## src/rtl/cache_pkg.sv

```systemverilog
// Shared types and constants for the direct-mapped MSI cache controller.
package cache_pkg;

  localparam int ADDR_W = 8;
  localparam int DATA_W = 8;

  // MSI coherence state held per line
  typedef enum logic [1:0] {
    MSI_I = 2'd0,
    MSI_S = 2'd1,
    MSI_M = 2'd2
  } msiState_t;

  // Directory request opcodes as they appear on dirReqOp
  typedef enum logic [1:0] {
    OP_RD_MISS   = 2'd0,
    OP_WR_MISS   = 2'd1,
    OP_UPGRADE   = 2'd2,
    OP_WRITEBACK = 2'd3
  } dirOp_t;

  // Controller FSM states
  typedef enum logic [1:0] {
    IDLE      = 2'd0,
    WB_REQ    = 2'd1,
    MISS_REQ  = 2'd2,
    WAIT_RESP = 2'd3
  } ctrlState_t;

endpackage

```

## src/rtl/cache_line_array.sv

```systemverilog
// Line storage: tag, data and MSI state per line. One synchronous write
// port, one combinational lookup port for the processor side, and a
// combinational lookup plus clear port for directory invalidations.
// A write and an invalidation clear to the same line in the same cycle
// resolve in favour of the write (the write carries the newer grant).
module cache_line_array
  import cache_pkg::*;
#(
  parameter  int LINES = 4,
  localparam int IDX_W = $clog2(LINES),
  localparam int TAG_W = ADDR_W - IDX_W
) (
  input  logic              clk,
  input  logic              reset,
  input  logic              wrEn,
  input  logic [IDX_W-1:0]  wrIdx,
  input  logic [TAG_W-1:0]  wrTag,
  input  logic [DATA_W-1:0] wrData,
  input  msiState_t         wrState,
  input  logic [IDX_W-1:0]  rdIdx,
  output logic [TAG_W-1:0]  rdTag,
  output logic [DATA_W-1:0] rdData,
  output msiState_t         rdState,
  input  logic [IDX_W-1:0]  invIdx,
  input  logic              invClr,
  output logic [TAG_W-1:0]  invTag,
  output logic [DATA_W-1:0] invData,
  output msiState_t         invState
);

  logic [LINES-1:0][TAG_W-1:0]  tagMem;
  logic [LINES-1:0][DATA_W-1:0] dataMem;
  logic [LINES-1:0][1:0]        stateMem;

  // Storage update: invalidation clear first, processor-side write last
  always_ff @(posedge clk or posedge reset) begin
    if (reset) begin
      tagMem   <= '0;
      dataMem  <= '0;
      stateMem <= '0;
    end else begin
      if (invClr) stateMem[invIdx] <= MSI_I;
      if (wrEn) begin
        tagMem[wrIdx]   <= wrTag;
        dataMem[wrIdx]  <= wrData;
        stateMem[wrIdx] <= wrState;
      end
    end
  end

  // Combinational lookups
  always_comb begin
    rdTag    = tagMem[rdIdx];
    rdData   = dataMem[rdIdx];
    rdState  = msiState_t'(stateMem[rdIdx]);
    invTag   = tagMem[invIdx];
    invData  = dataMem[invIdx];
    invState = msiState_t'(stateMem[invIdx]);
  end

endmodule

```

## src/rtl/cache_controller.sv

```systemverilog
// Direct-mapped MSI cache controller between a processor port and a
// directory. Optional hit/miss counters are enabled with CACHE_STATS_EN.
//
// Directory request handshake: dirReqValid with dirReqOp/Addr/Data is held
// stable from the cycle it rises until the cycle dirReqReady is sampled
// high; the transfer happens on that clock edge and the FSM advances.
// A pending UPGRADE whose line is invalidated meanwhile needs no special
// handling: the reply always installs tag, dataP and M, which is exactly
// WR_MISS completion.
module cache_controller
  import cache_pkg::*;
#(
  parameter int LINES = 4
) (
  input  logic              clk,
  input  logic              reset,
  input  logic              reqValidP,
  input  logic              operationP,
  input  logic [ADDR_W-1:0] addressP,
  input  logic [DATA_W-1:0] dataP,
  output logic              stallP,
  output logic [DATA_W-1:0] readDataP,
  output logic              readValidP,
  output logic              dirReqValid,
  output logic [1:0]        dirReqOp,
  output logic [ADDR_W-1:0] dirReqAddr,
  output logic [DATA_W-1:0] dirReqData,
  input  logic              dirReqReady,
  input  logic              dirRespValid,
  input  logic [DATA_W-1:0] dirRespData,
  input  logic              invValid,
  input  logic [ADDR_W-1:0] invAddr,
  output logic              invAck,
  output logic [DATA_W-1:0] invData,
  output logic              invDirty,
  output ctrlState_t        dbgState
`ifdef CACHE_STATS_EN
  ,
  output logic [15:0]       hitCount,
  output logic [15:0]       missCount
`endif
);

  localparam int IDX_W = $clog2(LINES);
  localparam int TAG_W = ADDR_W - IDX_W;

  ctrlState_t state, nextState;

  logic [IDX_W-1:0]  reqIdx;
  logic [TAG_W-1:0]  reqTag;
  logic [TAG_W-1:0]  rdTag, invTag;
  logic [DATA_W-1:0] rdData, invLineData;
  msiState_t         rdState, invState;
  logic              lineHit, invMatch, invClr;

  logic              wrEn;
  logic [IDX_W-1:0]  wrIdx;
  logic [TAG_W-1:0]  wrTag;
  logic [DATA_W-1:0] wrData;
  msiState_t         wrState;

  logic              readLoad, latchReq, latchWb, hitDone, missDone;
  logic [DATA_W-1:0] readLoadData;
  dirOp_t            nextOp;

  logic [ADDR_W-1:0] curAddr, wbAddr;
  logic [DATA_W-1:0] curData, wbData;
  logic              curWrite;
  dirOp_t            curOp;

  assign reqIdx   = addressP[IDX_W-1:0];
  assign reqTag   = addressP[ADDR_W-1:IDX_W];
  assign lineHit  = (rdState != MSI_I) && (rdTag == reqTag);
  assign invMatch = (invState != MSI_I) && (invTag == invAddr[ADDR_W-1:IDX_W]);
  assign invClr   = invValid && invMatch;
  assign dbgState = state;

  cache_line_array #(.LINES(LINES)) lines (
    .clk      (clk),
    .reset    (reset),
    .wrEn     (wrEn),
    .wrIdx    (wrIdx),
    .wrTag    (wrTag),
    .wrData   (wrData),
    .wrState  (wrState),
    .rdIdx    (reqIdx),
    .rdTag    (rdTag),
    .rdData   (rdData),
    .rdState  (rdState),
    .invIdx   (invAddr[IDX_W-1:0]),
    .invClr   (invClr),
    .invTag   (invTag),
    .invData  (invLineData),
    .invState (invState)
  );

  // FSM state register
  always_ff @(posedge clk or posedge reset) begin
    if (reset) state <= IDLE;
    else       state <= nextState;
  end

  // Next state, stall, line writes and directory request fields
  always_comb begin
    nextState    = state;
    stallP       = 1'b0;
    wrEn         = 1'b0;
    wrIdx        = curAddr[IDX_W-1:0];
    wrTag        = curAddr[ADDR_W-1:IDX_W];
    wrData       = curData;
    wrState      = MSI_I;
    readLoad     = 1'b0;
    readLoadData = '0;
    latchReq     = 1'b0;
    latchWb      = 1'b0;
    nextOp       = OP_RD_MISS;
    hitDone      = 1'b0;
    missDone     = 1'b0;
    dirReqValid  = 1'b0;
    dirReqOp     = OP_RD_MISS;
    dirReqAddr   = '0;
    dirReqData   = '0;
    case (state)
      IDLE: begin
        if (reqValidP) begin
          if (invValid) begin
            // invalidation goes first; request re-evaluated next cycle
            stallP = 1'b1;
          end else if (lineHit && !operationP) begin
            readLoad     = 1'b1;
            readLoadData = rdData;
            hitDone      = 1'b1;
          end else if (lineHit && rdState == MSI_M) begin
            wrEn    = 1'b1;
            wrIdx   = reqIdx;
            wrTag   = reqTag;
            wrData  = dataP;
            wrState = MSI_M;
            hitDone = 1'b1;
          end else begin
            stallP   = 1'b1;
            latchReq = 1'b1;
            if (lineHit) begin
              nextOp    = OP_UPGRADE;
              nextState = MISS_REQ;
            end else begin
              nextOp = operationP ? OP_WR_MISS : OP_RD_MISS;
              if (rdState == MSI_M) begin
                latchWb   = 1'b1;
                nextState = WB_REQ;
              end else begin
                nextState = MISS_REQ;
              end
            end
          end
        end
      end
      WB_REQ: begin
        stallP      = 1'b1;
        dirReqValid = 1'b1;
        dirReqOp    = OP_WRITEBACK;
        dirReqAddr  = wbAddr;
        dirReqData  = wbData;
        if (dirReqReady) begin
          wrEn      = 1'b1;
          wrIdx     = wbAddr[IDX_W-1:0];
          wrTag     = wbAddr[ADDR_W-1:IDX_W];
          wrData    = wbData;
          wrState   = MSI_I;
          nextState = MISS_REQ;
        end
      end
      MISS_REQ: begin
        stallP      = 1'b1;
        dirReqValid = 1'b1;
        dirReqOp    = curOp;
        dirReqAddr  = curAddr;
        dirReqData  = curWrite ? curData : '0;
        if (dirReqReady) nextState = WAIT_RESP;
      end
      WAIT_RESP: begin
        stallP = 1'b1;
        if (dirRespValid) begin
          stallP    = 1'b0;
          wrEn      = 1'b1;
          wrData    = curWrite ? curData : dirRespData;
          wrState   = curWrite ? MSI_M : MSI_S;
          readLoad  = !curWrite;
          readLoadData = dirRespData;
          missDone  = 1'b1;
          nextState = IDLE;
        end
      end
      default: nextState = IDLE;
    endcase
  end

  // Capture the request and victim when leaving IDLE so directory fields stay stable
  always_ff @(posedge clk or posedge reset) begin
    if (reset) begin
      curAddr  <= '0;
      curData  <= '0;
      curWrite <= 1'b0;
      curOp    <= OP_RD_MISS;
      wbAddr   <= '0;
      wbData   <= '0;
    end else begin
      if (latchReq) begin
        curAddr  <= addressP;
        curData  <= dataP;
        curWrite <= operationP;
        curOp    <= nextOp;
      end
      if (latchWb) begin
        wbAddr <= {rdTag, reqIdx};
        wbData <= rdData;
      end
    end
  end

  // Registered processor read return and invalidation acknowledge
  always_ff @(posedge clk or posedge reset) begin
    if (reset) begin
      readValidP <= 1'b0;
      readDataP  <= '0;
      invAck     <= 1'b0;
      invData    <= '0;
      invDirty   <= 1'b0;
    end else begin
      readValidP <= readLoad;
      if (readLoad) readDataP <= readLoadData;
      invAck   <= invValid;
      invData  <= invClr ? invLineData : '0;
      invDirty <= invClr && (invState == MSI_M);
    end
  end

`ifdef CACHE_STATS_EN
  // Saturating hit/miss counters
  always_ff @(posedge clk or posedge reset) begin
    if (reset) begin
      hitCount  <= '0;
      missCount <= '0;
    end else begin
      if (hitDone && hitCount != 16'hFFFF)   hitCount  <= hitCount + 16'd1;
      if (missDone && missCount != 16'hFFFF) missCount <= missCount + 16'd1;
    end
  end
`endif

endmodule

```

## config.mk

```make
export PLATFORM = ihp-sg13g2
export DESIGN_NAME = cache_controller
export DESIGN_NICKNAME = d
export VERILOG_FILES = /design/src/rtl/cache_pkg.sv /design/src/rtl/cache_line_array.sv /design/src/rtl/cache_controller.sv
export SDC_FILE = /design/constraint.sdc
export NUM_CORES = 1
export LEC_CHECK = 0
export CAP_MARGIN = 20
export CORE_MARGIN = 20
export CORE_UTILIZATION = 55
export DETAILED_ROUTE_END_ITERATION = 12
export DONT_BUFFER_PORTS = 1
export PLACE_DENSITY = 0.76
export REMOVE_ABC_BUFFERS = 1
export SYNTH_ARGS = -nofsm -noshare
export SYNTH_HDL_FRONTEND = slang
export SYNTH_HIERARCHICAL = 1
export SYNTH_SLANG_ARGS = --single-unit
```

## constraint.sdc

```tcl
create_clock -name clk -period 2.5 [get_ports clk]
set_clock_uncertainty 0.1 [all_clocks]
set_input_delay 0.25 -clock clk [delete_from_list [all_inputs] [get_ports clk]]
set_output_delay 0.25 -clock clk [all_outputs]
set_load 0.02 [all_outputs]
```

Yosys cells after proc, flatten, opt, wreduce, memory -nomap -nowiden
Index checks and enable logic that the tools add are counted.

Register bits after elaboration: 120. Input bits: 39. Output and inout bits: 41. Logic and storage cells: 168.

Magnitude comparators: 5. Equal/unequal tests: 14. Multiplexer cells: 108. Bitwise logic cells: 2. Reductions and logical operators: 15.

Operators with widths (number): two-way mux 8 bit (18); two-way mux 2 bit (30); two-way mux 6 bit (8); case mux 8 bit (2 select lines) (3); binary-select mux 8 bit (select 2 bit) (2); bitwise mux 32 bit (1); two-way mux 1 bit (27); binary-select mux 6 bit (select 2 bit) (2); bitwise mux 24 bit (1); case mux 8 bit (3 select lines) (1); demux 8 bit (select 2 bit) (1); inequality test 2 bit, second input constant (7); demux 6 bit (select 2 bit) (1); equality test 6 bit (2); case mux 2 bit (2 select lines) (3); case mux 6 bit (2 select lines) (1); less-than comparator 2 x 3 -> 1 bit, second input constant (3); bitwise AND 8 bit (1); binary-select mux 2 bit (select 2 bit) (2); bitwise mux 8 bit (1); demux 2 bit (select 2 bit) (2); equality test 2 bit, second input constant (4); logical AND 1 bit (8); inverter 8 bit (1); 10 further kinds (14).

Longest topological paths before layout
Gate-level depths: netlist of the first run.

Word-level depth: 16. Depth in mapped cells: 14. Gate-level depth less buffers: 9.

Cells and area by module
The synthesis of the first run kept the hierarchy.

By module, submodules not included: cache_line_array (instances 1, cells an instance 198, area an instance 5900.4 µm²); cache_controller (instances 1, cells an instance 321, area an instance 5509.1 µm²).

Least setup slack after synthesis of the first run
No wires, ideal clock.

Kind: input to register. Start: in addressP[0]. End: reg lines/dataMem[10] in the netlist's numbering. Setup time: 0.123 ns. Data arrival time: 2.374 ns. Required time: 2.277 ns. Path slack: -0.098 ns. Stages: 13. Buffers on the path: 4. Cell sequence: buf_4 > buf_4 > mux4_1 > xnor2_1 > nand4_1 > nor4_2 > buf_2 > a22oi_1 > o21ai_1 > inv_2 > nor3_2 > buf_8 > mux2_1.

Longest elaborated chain between the ends: 15.

RTL lines: start, declared (RTL line cache_controller.sv:19) `input logic [ADDR_W-1:0] addressP,`; binary-select mux 6 bit (select 2 bit) * (RTL line cache_line_array.sv:53) `rdTag = tagMem[rdIdx];`; two-way mux 6 bit (not written as such) * (RTL line cache_line_array.sv:53); via rdTag[3] (RTL line cache_controller.sv:51) `logic [TAG_W-1:0] rdTag, invTag;`; equality test 6 bit * (RTL line cache_controller.sv:73) `assign lineHit = (rdState != MSI_I) && (rdTag == reqTag);`; logical AND 1 bit * (RTL line cache_controller.sv:73); logical AND 1 bit (RTL line cache_controller.sv:133) `end else if (lineHit && rdState == MSI_M) begin`; two-way mux 2 bit (RTL line cache_controller.sv:133); two-way mux 2 bit * (RTL line cache_controller.sv:129) `end else if (lineHit && !operationP) begin`; two-way mux 2 bit * (RTL line cache_controller.sv:126) `if (invValid) begin`; two-way mux 2 bit * (RTL line cache_controller.sv:125) `if (reqValidP) begin`; case mux 2 bit (2 select lines) * (RTL line cache_controller.sv:123) `case (state)`; via wrIdx[0] (RTL line cache_controller.sv:57) `logic [IDX_W-1:0] wrIdx;`; less-than comparator 2 x 3 -> 1 bit (not written as such) / >= comparator 2 x 1 -> 1 bit (equally long branches) (RTL line cache_line_array.sv:45) `dataMem[wrIdx] <= wrData;`; logical AND 1 bit (not written as such) (RTL line cache_line_array.sv:45); two-way mux 8 bit (not written as such) (RTL line cache_line_array.sv:45); demux 8 bit (select 2 bit) * (RTL line cache_line_array.sv:45); bitwise mux 32 bit * (RTL line cache_line_array.sv:45); end signal, assigned by index (RTL line cache_line_array.sv:45); end, declared (RTL line cache_line_array.sv:32) `logic [LINES-1:0][DATA_W-1:0] dataMem;`.

The timed path passes the listed nets; every way through them passes the cells marked *. The select of a mux whose other input is x is not followed. A chain may end at the register's enable or synchronous reset.

Worst setup path after layout of the first run
Start: reg lines/tagMem[9] in the netlist's numbering. End: reg lines/tagMem[9] in the netlist's numbering.

Longest elaborated chain between the ends: 15.

RTL lines: start, declared (RTL line cache_line_array.sv:31) `logic [LINES-1:0][TAG_W-1:0] tagMem;`; start signal, assigned by index (RTL line cache_line_array.sv:44) `tagMem[wrIdx] <= wrTag;`; binary-select mux 6 bit (select 2 bit) * (RTL line cache_line_array.sv:53); two-way mux 6 bit (not written as such) * (RTL line cache_line_array.sv:53); via rdTag[3] (RTL line cache_controller.sv:51); equality test 6 bit * (RTL line cache_controller.sv:73); logical AND 1 bit * (RTL line cache_controller.sv:73); logical AND 1 bit (RTL line cache_controller.sv:133); two-way mux 2 bit (RTL line cache_controller.sv:133); two-way mux 2 bit * (RTL line cache_controller.sv:129); two-way mux 2 bit * (RTL line cache_controller.sv:126); two-way mux 2 bit * (RTL line cache_controller.sv:125); case mux 2 bit (2 select lines) * (RTL line cache_controller.sv:123); via wrIdx[1] (RTL line cache_controller.sv:57); less-than comparator 2 x 3 -> 1 bit (not written as such) / >= comparator 2 x 1 -> 1 bit (equally long branches) (RTL line cache_line_array.sv:44); logical AND 1 bit (not written as such) (RTL line cache_line_array.sv:44); two-way mux 6 bit (not written as such) (RTL line cache_line_array.sv:44); demux 6 bit (select 2 bit) * (RTL line cache_line_array.sv:44); bitwise mux 24 bit * (RTL line cache_line_array.sv:44).

Marks and branches as above.

==> out/metrics.cfg, run 1 <==
[outcome]
status = finished with violations
violations = fanout limit

[detailed_routing]
wire_per_inst_um = 40.5
metal4RoutedLength_um = 1600
routed_via_density = 7.75
vias = 4872
routed-wl-metal3_um = 10800
drtIter0Drc = 371
detail-route-antenna-nets = 0
wl_metal2_um = 13000
drcViolationCount = 0
drt_pass1_iterations = 4
drt_wl_total_um = 25500

[synth]
synth_top_area_cell = dfrbpq_1
synthTopCellsByArea = dfrbpq_1, mux2_1, mux4_1
ys_types = 33
yosysWarnings = 4
synthFlopType = dfrbpq_1
syn_inst = 519
ys_top_cells_by_count = dfrbpq_1, mux2_1, nand2_1
netlist_area_sq_um = 11400
synth-seq-cells = 120
synth.avg_cell_area_sq_um = 22.0
synth_most_common_cell = dfrbpq_1
synth_top_area_share_pct = 51.5
ys_seq_area_share_pct = 51.5

[sta]
fin_crit_ps = 2240
finalSetupViolations = 0
timing.final.crit_share_pct = 89.6
max-slew-margin-rel_pct = 83.7
slew_violations = 0
worstMarginPinSlew_ps = 410
rsz0062_at_grt = false
hold_viol = 0
fmax_mhz = 446
finalHoldWorstSlack_ps = 22.3
fanout_violations = 1

[min_path]
hp-class = input port to flip-flop
worstHoldStart = invAddr[0]

[setup_path]
path_class = flip-flop to flip-flop
cp.arrival_ps = 2370
crit_path_end_kind = flip-flop
reg2reg_depth = 9
cp_max_fo = 6
critical_path_required_ps = 2630
startpoint = lines/tagMem[9]
endpoint = lines/tagMem[9]
regToRegStartpoint = lines/tagMem[9]
r2r-end = lines/tagMem[9]
start_kind = flip-flop
r2r_setup_slack_ps = 260

[clocking]
cts_setup_buffers = 0
cts_hold_buffers = 32
cts_resized = 0
cts_tree = built
root_buffer = buf_8
clk_path_buf_depth = 3
clkSinkCount = 120
clk_pin_slew_ps = 20
h-tree-depth = 5
cts_made_buffers = 49
clock_latency_ps = 370

[placement]
hpwl_um = 16900
port_buffers = 0
placed_area_sq_um = 11500
gp_congestion = 0.519
post-place-cells = 539

[cells_and_area]
drive_above_1_share_pct = 11.6
post-route-util_pct = 67.5
final_cells = 629
nets = 662
diodes = 0
area_growth_pct = 18.7
fin_area_sq_um = 13500

[global_routing]
grt_pass1_vias = 4864
grt_max_degree = 21
grt_pass1_wl_um = 38000
gr-total-overflow = 0
grt_usage_pct = 10.1
antenna_found_initial = 0

[die]
initial_utilization_pct = 56.8
nWellTaps = 0
rows = 37
dieArea_sq_um = 33900
pin_count = 80
die_h_um = 184
core_sq_um = 20100
die_w_um = 184

[run]
max_cap_viol_count = 0

[power]
worst_ir_drop_vdd_mv = 5.30
p_leak_nw = 536
total_power_w = 0.00836
p_per_area_nw_per_um2 = 618

==> sequential cells by signal, indices dropped and copies added, names as in the netlist <==
register	flops
invDirty	1
invData	8
lines/tagMem	24
readDataP	8
readValidP	1
lines/dataMem	32
invAck	1
curAddr	8
curOp	2
lines/stateMem	8
wbData	8
curWrite	1
dbgState	2
curData	8
wbAddr	8
==> through the flow <==
step                setup slack (ps)  TNS [ps]
global placement                 269         0
CTS                              307         0
finish                           260         0
detailed placement               197         0
floorplan                       -198     -6290
global route                     119         0
==> cells in the final DEF (no fill, tap or decap), types with 2 or more instances in the layout <==
master / Yosys / routed
a22oi_1: 33 / 33
mux2_1: 81 / 81
mux2_2: 12 / 12
inv_1: 33 / 41
mux4_1: 32 / 32
a21oi_1: 9 / 9
nand2b_1: 3 / 3
nand3_1: 17 / 17
and2_1: 16 / 16
nor2_1: 4 / 4
nor2b_1: 4 / 4
dlygate4sd3_1: 0 / 33
nor4_2: 3 / 3
or2_1: 9 / 9
xnor2_1: 11 / 11
nand4_1: 10 / 10
buf_1: 11 / 50
o21ai_1: 33 / 33
a221oi_1: 2 / 2
dfrbpq_1: 120 / 120
buf_2: 13 / 3
and3_1: 2 / 2
buf_8: 2 / 33
nand3b_1: 6 / 6
nand2_1: 34 / 34
nor3_2: 2 / 2
a21o_1: 4 / 4
buf_16: 0 / 16
==> how the worst min path moves through the flow <==
stage / to / slack (ps) / cells past startpoint
2_1_floorplan: curOp[0] / 160 / 2
3_3_place_gp: curOp[0] / 170 / 2
3_5_place_dp: curOp[0] / 180 / 2
4_1_cts: invData[7] / 20 / 2
5_1_grt: invData[0] / 9 / 2
6_report: invData[6] / 20 / 2
==> critical path: stages (launching register included) <==
cell	delay (ps)
dfrbpq_1	220
mux4_1	210
xnor2_1	110
nand4_1	230
nor4_2	270
or2_1	150
o21ai_1	150
nor3_2	250
buf_1	210
mux2_2	220
==> cell type report <==
cell class	instances	area (sq um)
fill	805	6530
sequential	120	5880
multi-input combinational	331	4990
clock buffer	49	1500
timing repair buffer	86	929
inverter	35	198
clock inverter	8	43.5
==> cells by family (layout without fill, tap and decap cells) <==
kind of cell              Yosys count  in the layout  synth area share, %
muxes                             125            125                 25.7
DFF                               120            120                 51.5
and+or+nand+nor                   113            113                 9.33
AOI/OAI and AO/OA                  81             81                 7.18
buffers and inverters              68            178                 4.77
xor gates and xnor gates           12             12                 1.53
==> report_power, final <==
group          internal [W]  switching [W]
clock network       0.00190       0.000780
registers           0.00352       0.000408
logic              0.000858       0.000894
==> layer usage <==
layer / global-route usage (%) / vias to the layer above / part of all wire (%)
Metal4: 0.670 / 4 / 6.3
Metal2: 26.2 / 2401 / 51
Metal3: 14.9 / 226 / 42
Metal5: 0 / - / 0.18
Metal1: - / 2241 / -
No activity file was read; power rests on OpenSTA's default activity.
==> run 2, diff against run 1 <==
--- a/config.mk
+++ b/config.mk
@@ -7,10 +7,9 @@
 export LEC_CHECK = 0
 export CAP_MARGIN = 20
 export CORE_MARGIN = 20
-export CORE_UTILIZATION = 55
+export CORE_UTILIZATION = 25
 export DETAILED_ROUTE_END_ITERATION = 12
 export DONT_BUFFER_PORTS = 1
-export PLACE_DENSITY = 0.76
 export REMOVE_ABC_BUFFERS = 1
 export SYNTH_ARGS = -nofsm -noshare
 export SYNTH_HDL_FRONTEND = slang
==> run 2 against run 1 <==
  * Hold slack worse by 25 ps
  * Design area down 0.11%
  * Global-route usage is 4.3 points lower
  * Core utilization fell by 37 points
  * Non-clock buffer count is the same
  * Count of clock-buffer cells in the layout unchanged
  * The flow finishes with violations (hold timing, fanout limit)
  * Critical path type unchanged
  * Largest cell class unchanged
==> out/metrics.cfg, run 2 (synthesized netlist as in run 1, its figures left out) <==
[setup_path]
max_stage_delay_ps = 270  ; about the same
path_class = flip-flop to flip-flop
cp_max_fo = 6  ; unchanged
cp_common_cell = buf_1
slowest_stage = nor4_2
cp.arrival_ps = 2410  ; +40 ps
r2r_setup_slack_ps = 240  ; -20 ps
crit_path_end_kind = flip-flop
path_cells = mux4_1, xnor2_1, nand4_1, nor4_2, buf_1, a22oi_1, o21ai_1, inv_2, nor3_2, buf_1, mux2_2
critical_path_required_ps = 2640  ; about the same
start_kind = flip-flop

[detailed_routing]
drt_pass1_iterations = 4  ; unchanged
wl_metal2_um = 13900  ; +7.0%
detail-route-antenna-nets = 0  ; unchanged
vias = 4599  ; -5.6%
drtIter0Drc = 256  ; -31%
wire_per_inst_um = 44.3  ; +9.3%
metal4RoutedLength_um = 925  ; -42%
drcViolationCount = 0  ; unchanged
drt_wl_total_um = 27800  ; +9.3%
routed-wl-metal3_um = 13000  ; +20%
routed_via_density = 7.31  ; -5.6%

[global_routing]
grt_max_degree = 21  ; unchanged
antenna_found_initial = 0  ; unchanged
grt_pass1_wl_um = 40600  ; +6.7%
grt_usage_pct = 5.75  ; -4.3 points
grt_pass1_vias = 4902  ; +0.78%
gr-total-overflow = 0  ; unchanged

[placement]
post-place-cells = 541  ; +0.37%
placed_area_sq_um = 11500  ; +0.30%
port_buffers = 0  ; unchanged
gp_congestion = 0.483  ; -6.9%
hpwl_um = 20000  ; +19%

[cells_and_area]
largestRegisters = lines/dataMem (32), lines/tagMem (24)
diodes = 0  ; unchanged
layout_commonest_cell = dfrbpq_1
regMostFlops = lines/dataMem
final_cells = 629  ; unchanged
seqCellArea_sq_um = 5880  ; unchanged
nFillCells = 2861  ; +260%
nets = 662  ; unchanged
post-route-util_pct = 30.5  ; -37 points
fin_area_sq_um = 13500  ; -0.11%
multi_input_area_sq_um = 4990  ; unchanged
area_growth_pct = 18.5
drive_above_1_share_pct = 12.6  ; +0.95 points
mostFrequentLayoutCells = dfrbpq_1, mux2_1, buf_1
largest_reg_flops = 32  ; unchanged

[min_path]
hp-class = input port to flip-flop

[die]
die_w_um = 254  ; +38%
nWellTaps = 0  ; unchanged
dieArea_sq_um = 64300  ; +90%
die_h_um = 254  ; +38%
rows = 55  ; +49%
pin_count = 80  ; unchanged
core_sq_um = 44300  ; +120%
initial_utilization_pct = 25.8  ; -31 points

[sta]
timing.setup.tns_ps = 0  ; unchanged
timing.final.crit_share_pct = 90.5  ; +0.91 points
fmax_mhz = 442  ; -1.0%
fanout_violations = 1  ; unchanged
finalSetupViolations = 0  ; unchanged
hold_viol = 2  ; +2
slew_violations = 0  ; unchanged
fin_crit_ps = 2260  ; +22.7 ps
finalHoldWorstSlack_ps = -3.09  ; -25.3 ps
max-slew-margin-rel_pct = 82.3  ; -1.4 points
worstMarginPinSlew_ps = 444  ; +34.2 ps
rsz0062_at_grt = false

[clocking]
cts_tree = built
root_buffer = buf_8
clock_latency_ps = 370  ; about the same
clk_pin_slew_ps = 20  ; about the same
h-tree-depth = 5  ; unchanged
cts_made_buffers = 49  ; unchanged
clk_path_buf_depth = 3  ; unchanged
cts_resized = 0  ; unchanged
clkSinkCount = 120  ; unchanged

[run]
max_cap_viol_count = 0  ; unchanged

[power]
p_per_area_nw_per_um2 = 613  ; -0.80%
worst_ir_drop_vdd_mv = 6.36  ; +20%
total_power_w = 0.00829  ; -0.90%
p_leak_nw = 2020  ; +280%

[outcome]
violations = hold timing, fanout limit
status = finished with violations

## run 2: changes by cell type in the layout (fill, tap and decap cells not counted)
cell / previous run / this run
buf_4: 0 / 2
dlygate4sd3_1: 33 / 29
buf_1: 50 / 48
buf_2: 3 / 7
## run 2: final timing paths
kind,startpoint,endpoint,depth (start not counted)
max,lines/tagMem[11],lines/tagMem[7],11
min,invAddr[1],invData[0],2
max reg2reg,lines/tagMem[11],lines/tagMem[7],11
min reg2reg,curOp[1],curOp[1],2
max in group asynchronous,reset,wbData[4],4
min in group asynchronous,reset,lines/tagMem[20],1
## run 2: layer usage
| layer | share of wire, % | GRT usage [%] | vias to the layer above |
|---|---|---|---|
| Metal1 | - | - | 2236 |
| Metal2 | 50 | 13.8 | 2256 |
| Metal3 | 47 | 9.56 | 105 |
| Metal4 | 3.3 | 0.0469 | 2 |
| Metal5 | 0.025 | 0 | - |
## run 2: repair_timing
| item | in CTS | in global routing |
|---|---|---|
| hold buffers | 29 | 0 |
| setup endpoints to repair | 0 | 1 |
| endpoints found under the hold margin | 34 | 0 |
| setup buffers | 0 | 2 |
## run 2: area by class of cell
cell class | instances | area share [%]
Sequential cell | 120 | 43.5
Clock buffer | 49 | 11.1
Inverter | 35 | 1.46
Clock inverter | 8 | 0.322
Timing Repair Buffer | 86 | 6.76
Multi-Input combinational cell | 331 | 36.9
## run 2: power by group
group / switching [W] / total (W) / internal (W)
sequential: 0.000380 / 0.00390 / 0.00352
clock: 0.000763 / 0.00267 / 0.00190
combinational: 0.000856 / 0.00172 / 0.000865
## run 2: worst max-delay path: cells and delay by family (launching register included)
kind	cells	cell delay, ps
XOR/XNOR	1	120
multiplexers	2	460
buffers and inverters	3	470
AND/OR/NAND/NOR	3	580
flip-flops	1	190
AO/OA/AOI/OAI	2	210
## run 2: through the flow
stage | hold slack, ps | worst slack (ps)
after floorplan | 161 | -198
after global placement | 173 | 174
after detailed placement | 177 | 127
after CTS | 20.7 | 250
after global routing | 12.2 | 23.8
final | -3.09 | 237
==> run 3, diff against run 2 <==
--- a/config.mk
+++ b/config.mk
@@ -5,6 +5,7 @@
 export SDC_FILE = /design/constraint.sdc
 export NUM_CORES = 1
 export LEC_CHECK = 0
+export ABC_AREA = 1
 export CAP_MARGIN = 20
 export CORE_MARGIN = 20
 export CORE_UTILIZATION = 25
==> run 3 against run 2 <==
  * Combinational power increased by 9%
  * Cell count increased by 64%
  * Sequential share of layout area down 3.0 points
  * Highest routed layer is now Metal4
  * Non-clock buffer count rose by 20
  * Critical path depth up 5
  * The flow still finishes with violations (hold timing, fanout limit)
  * First-iteration DRC count grew 13%
  * Fmax decreased by 1.2%
  * Count of clock-buffer cells in the layout unchanged
==> out/metrics.cfg, run 3 <==
[sta]
fanout_violations = 1  ; unchanged
hold_viol = 2  ; unchanged
fin_crit_ps = 2290  ; +27.0 ps
rsz0062_at_grt = false
max-slew-margin-rel_pct = 81.3  ; -1.0 points
fmax_mhz = 437  ; -1.2%
worstMarginPinSlew_ps = 470  ; +26.0 ps
slew_violations = 0  ; unchanged
timing.final.crit_share_pct = 91.6  ; +1.1 points
finalHoldWorstSlack_ps = -38.4  ; -35.3 ps
finalSetupViolations = 0  ; unchanged

[clocking]
cts_made_buffers = 49  ; unchanged
clock_latency_ps = 370  ; about the same
clk_path_buf_depth = 3  ; unchanged
clk_pin_slew_ps = 20  ; about the same
h-tree-depth = 5  ; unchanged
root_buffer = buf_8
clkSinkCount = 120  ; unchanged
cts_tree = built
cts_setup_buffers = 0  ; unchanged
cts_resized = 0  ; unchanged

[detailed_routing]
drt_pass1_iterations = 4  ; unchanged
wire_per_inst_um = 30.0  ; -32%
vias = 6312  ; +37%
drcViolationCount = 0  ; unchanged
routed_via_density = 6.13  ; -16%
detail-route-antenna-nets = 0  ; unchanged
drtIter0Drc = 289  ; +13%
drt_wl_total_um = 30900  ; +11%

[global_routing]
grtUsagemetal3_pct = 9.93  ; +0.38 points
grt_max_degree = 48  ; +130%
grt_usage_pct = 5.90  ; +0.14 points
grtUsagemetal2_pct = 13.9  ; +0.080 points
grt_pass1_vias = 6294  ; +28%
top_usage_layer = Metal2
antenna_found_initial = 1  ; +1
grt_pass1_wl_um = 46000  ; +13%
gr-total-overflow = 0  ; unchanged
gr-usage-metal4_pct = 0.124  ; +0.077 points

[placement]
hpwl_um = 23700  ; +18%
port_buffers = 0  ; unchanged
gp_congestion = 0.499  ; +3.3%
placed_area_sq_um = 12500  ; +8.5%
post-place-cells = 940  ; +74%

[cells_and_area]
mostFrequentLayoutCells = nand2_1, dfrbpq_1, o21ai_1
area_growth_pct = 14.9
final_cells = 1030  ; +64%
post-route-util_pct = 29.5  ; -1.0 points
regMostFlops = lines/dataMem
largest_reg_flops = 32  ; unchanged
drive_above_1_share_pct = 8.67  ; -3.9 points
fin_area_sq_um = 14500  ; +7.4%
largestRegisters = lines/dataMem (32), lines/tagMem (24)
nets = 1060  ; +60%
layout_commonest_cell = nand2_1

[synth]
yosysWarnings = 4  ; unchanged
ys_top_cells_by_count = nand2_1, dfrbpq_1, o21ai_1, inv_1, a21oi_1
netlist_area_sq_um = 12600  ; +11%
syn_inst = 907  ; +75%
synth-seq-cells = 120  ; unchanged
synthFlopType = dfrbpq_1
synth_top_area_share_pct = 46.5  ; -5.0 points
synth_top_area_cell = dfrbpq_1
synth_most_common_cell = nand2_1
synth.avg_cell_area_sq_um = 13.9  ; -37%
synthTopCellsByArea = dfrbpq_1, nand2_1, o21ai_1
ys_types = 29  ; -12%
ys_seq_area_share_pct = 46.5  ; -5.0 points

[die]
initial_utilization_pct = 25.7  ; -0.079 points
core_sq_um = 49300  ; +11%
die_w_um = 265  ; +4.4%
nWellTaps = 0  ; unchanged
pin_count = 80  ; unchanged
die_h_um = 265  ; +4.4%
rows = 58  ; +5.5%
dieArea_sq_um = 70200  ; +9.1%

[setup_path]
r2r-end = lines/tagMem[23]
reg2reg_depth = 16  ; +5
r2r_setup_slack_ps = 210  ; -30 ps
worst-path-buf-inv = 4  ; +1
critical_path_required_ps = 2640  ; about the same
cp.arrival_ps = 2430  ; +20 ps
crit_path_end_kind = flip-flop
cp_common_cell = buf_1
cp_max_fo = 8  ; +2
slowest_stage = nand4_1
max_stage_delay_ps = 280  ; about the same
crit_family = simple AND/OR/NAND/NOR gates
regToRegStartpoint = lines/stateMem[3]
path_class = flip-flop to flip-flop
start_kind = flip-flop
path_cells = nand2_1, nand2_1, a21oi_1, nor2_1, inv_4, nand2b_1, nor2b_1, nand2_2, nor2_2, nand4_1, buf_1, nand3_1, nand3_1, buf_1, buf_1, o21ai_1

[min_path]
whs_path_depth = 2  ; unchanged
worstHoldStart = addressP[0]
hp-class = input port to flip-flop
min_to = curAddr[0]

[power]
worst_ir_drop_vdd_mv = 9.07  ; +43%
p_per_area_nw_per_um2 = 591  ; -3.5%
p_leak_nw = 2250  ; +11%
total_power_w = 0.00858  ; +3.6%

[outcome]
status = finished with violations
violations = hold timing, fanout limit

[run]
max_cap_viol_count = 0  ; unchanged

[run 3: worst max path at each step]
stage | start | cells past startpoint | to | slack (ps)
after floorplan | addressP[1] | 12 | lines/dataMem[24] | -630
after global placement | addressP[0] | 16 | lines/tagMem[22] | 80
after detailed placement | addressP[0] | 15 | lines/tagMem[22] | 10
after CTS | lines/stateMem[3] | 16 | lines/tagMem[19] | 210
after global routing | lines/tagMem[8] | 14 | lines/dataMem[9] | 4
final | lines/stateMem[3] | 16 | lines/tagMem[23] | 210
[run 3: power by group]
group          total, W  switching, W  internal [W]
Sequential      0.00404      0.000415       0.00363
Combinational   0.00188       0.00122      0.000660
Clock           0.00266      0.000756       0.00190
Total           0.00858       0.00239       0.00619
[run 3: per-stage QoR]
step / worst slack, ps / setup TNS (ps) / hold slack (ps)
6_report: 210 / 0 / -38.4
5_1_grt: 3.90 / 0 / 10.2
4_1_cts: 207 / 0 / 2.90
3_5_place_dp: 14.4 / 0 / 182
3_3_place_gp: 80.5 / 0 / 181
2_1_floorplan: -626 / -34700 / 168
[run 3: cells by family after synthesis]
logic type	Yosys count	synth area share, %
AND/OR/NAND/NOR	406	25.4
AO/OA/AOI/OAI	208	15.3
flip-flops	120	46.5
multiplexers	2	0.287
XOR/XNOR	11	1.26
buffers and inverters	160	11.2
[run 3: layout make-up]
type,instances,area [sq um]
Multi-Input combinational cell,627,5350
Timing Repair Buffer,106,1060
Sequential cell,120,5880
Fill cell,3343,34700
Antenna cell,3,16.3
Clock buffer,49,1500
Inverter,117,677
Clock inverter,8,43.5
[run 3: repair_timing]
action                                  4_1_cts  5_1_grt
hold buffers                                 30        0
endpoints found under the hold margin        33        0
endpoints found under the setup margin        0        2
[run 3: layer usage]
metal | up-vias | wire length, um
Metal3 | 175 | 14300
Metal1 | 3225 | -
Metal2 | 2912 | 15400
Metal4 | 0 | 1260
Metal5 | - | 0
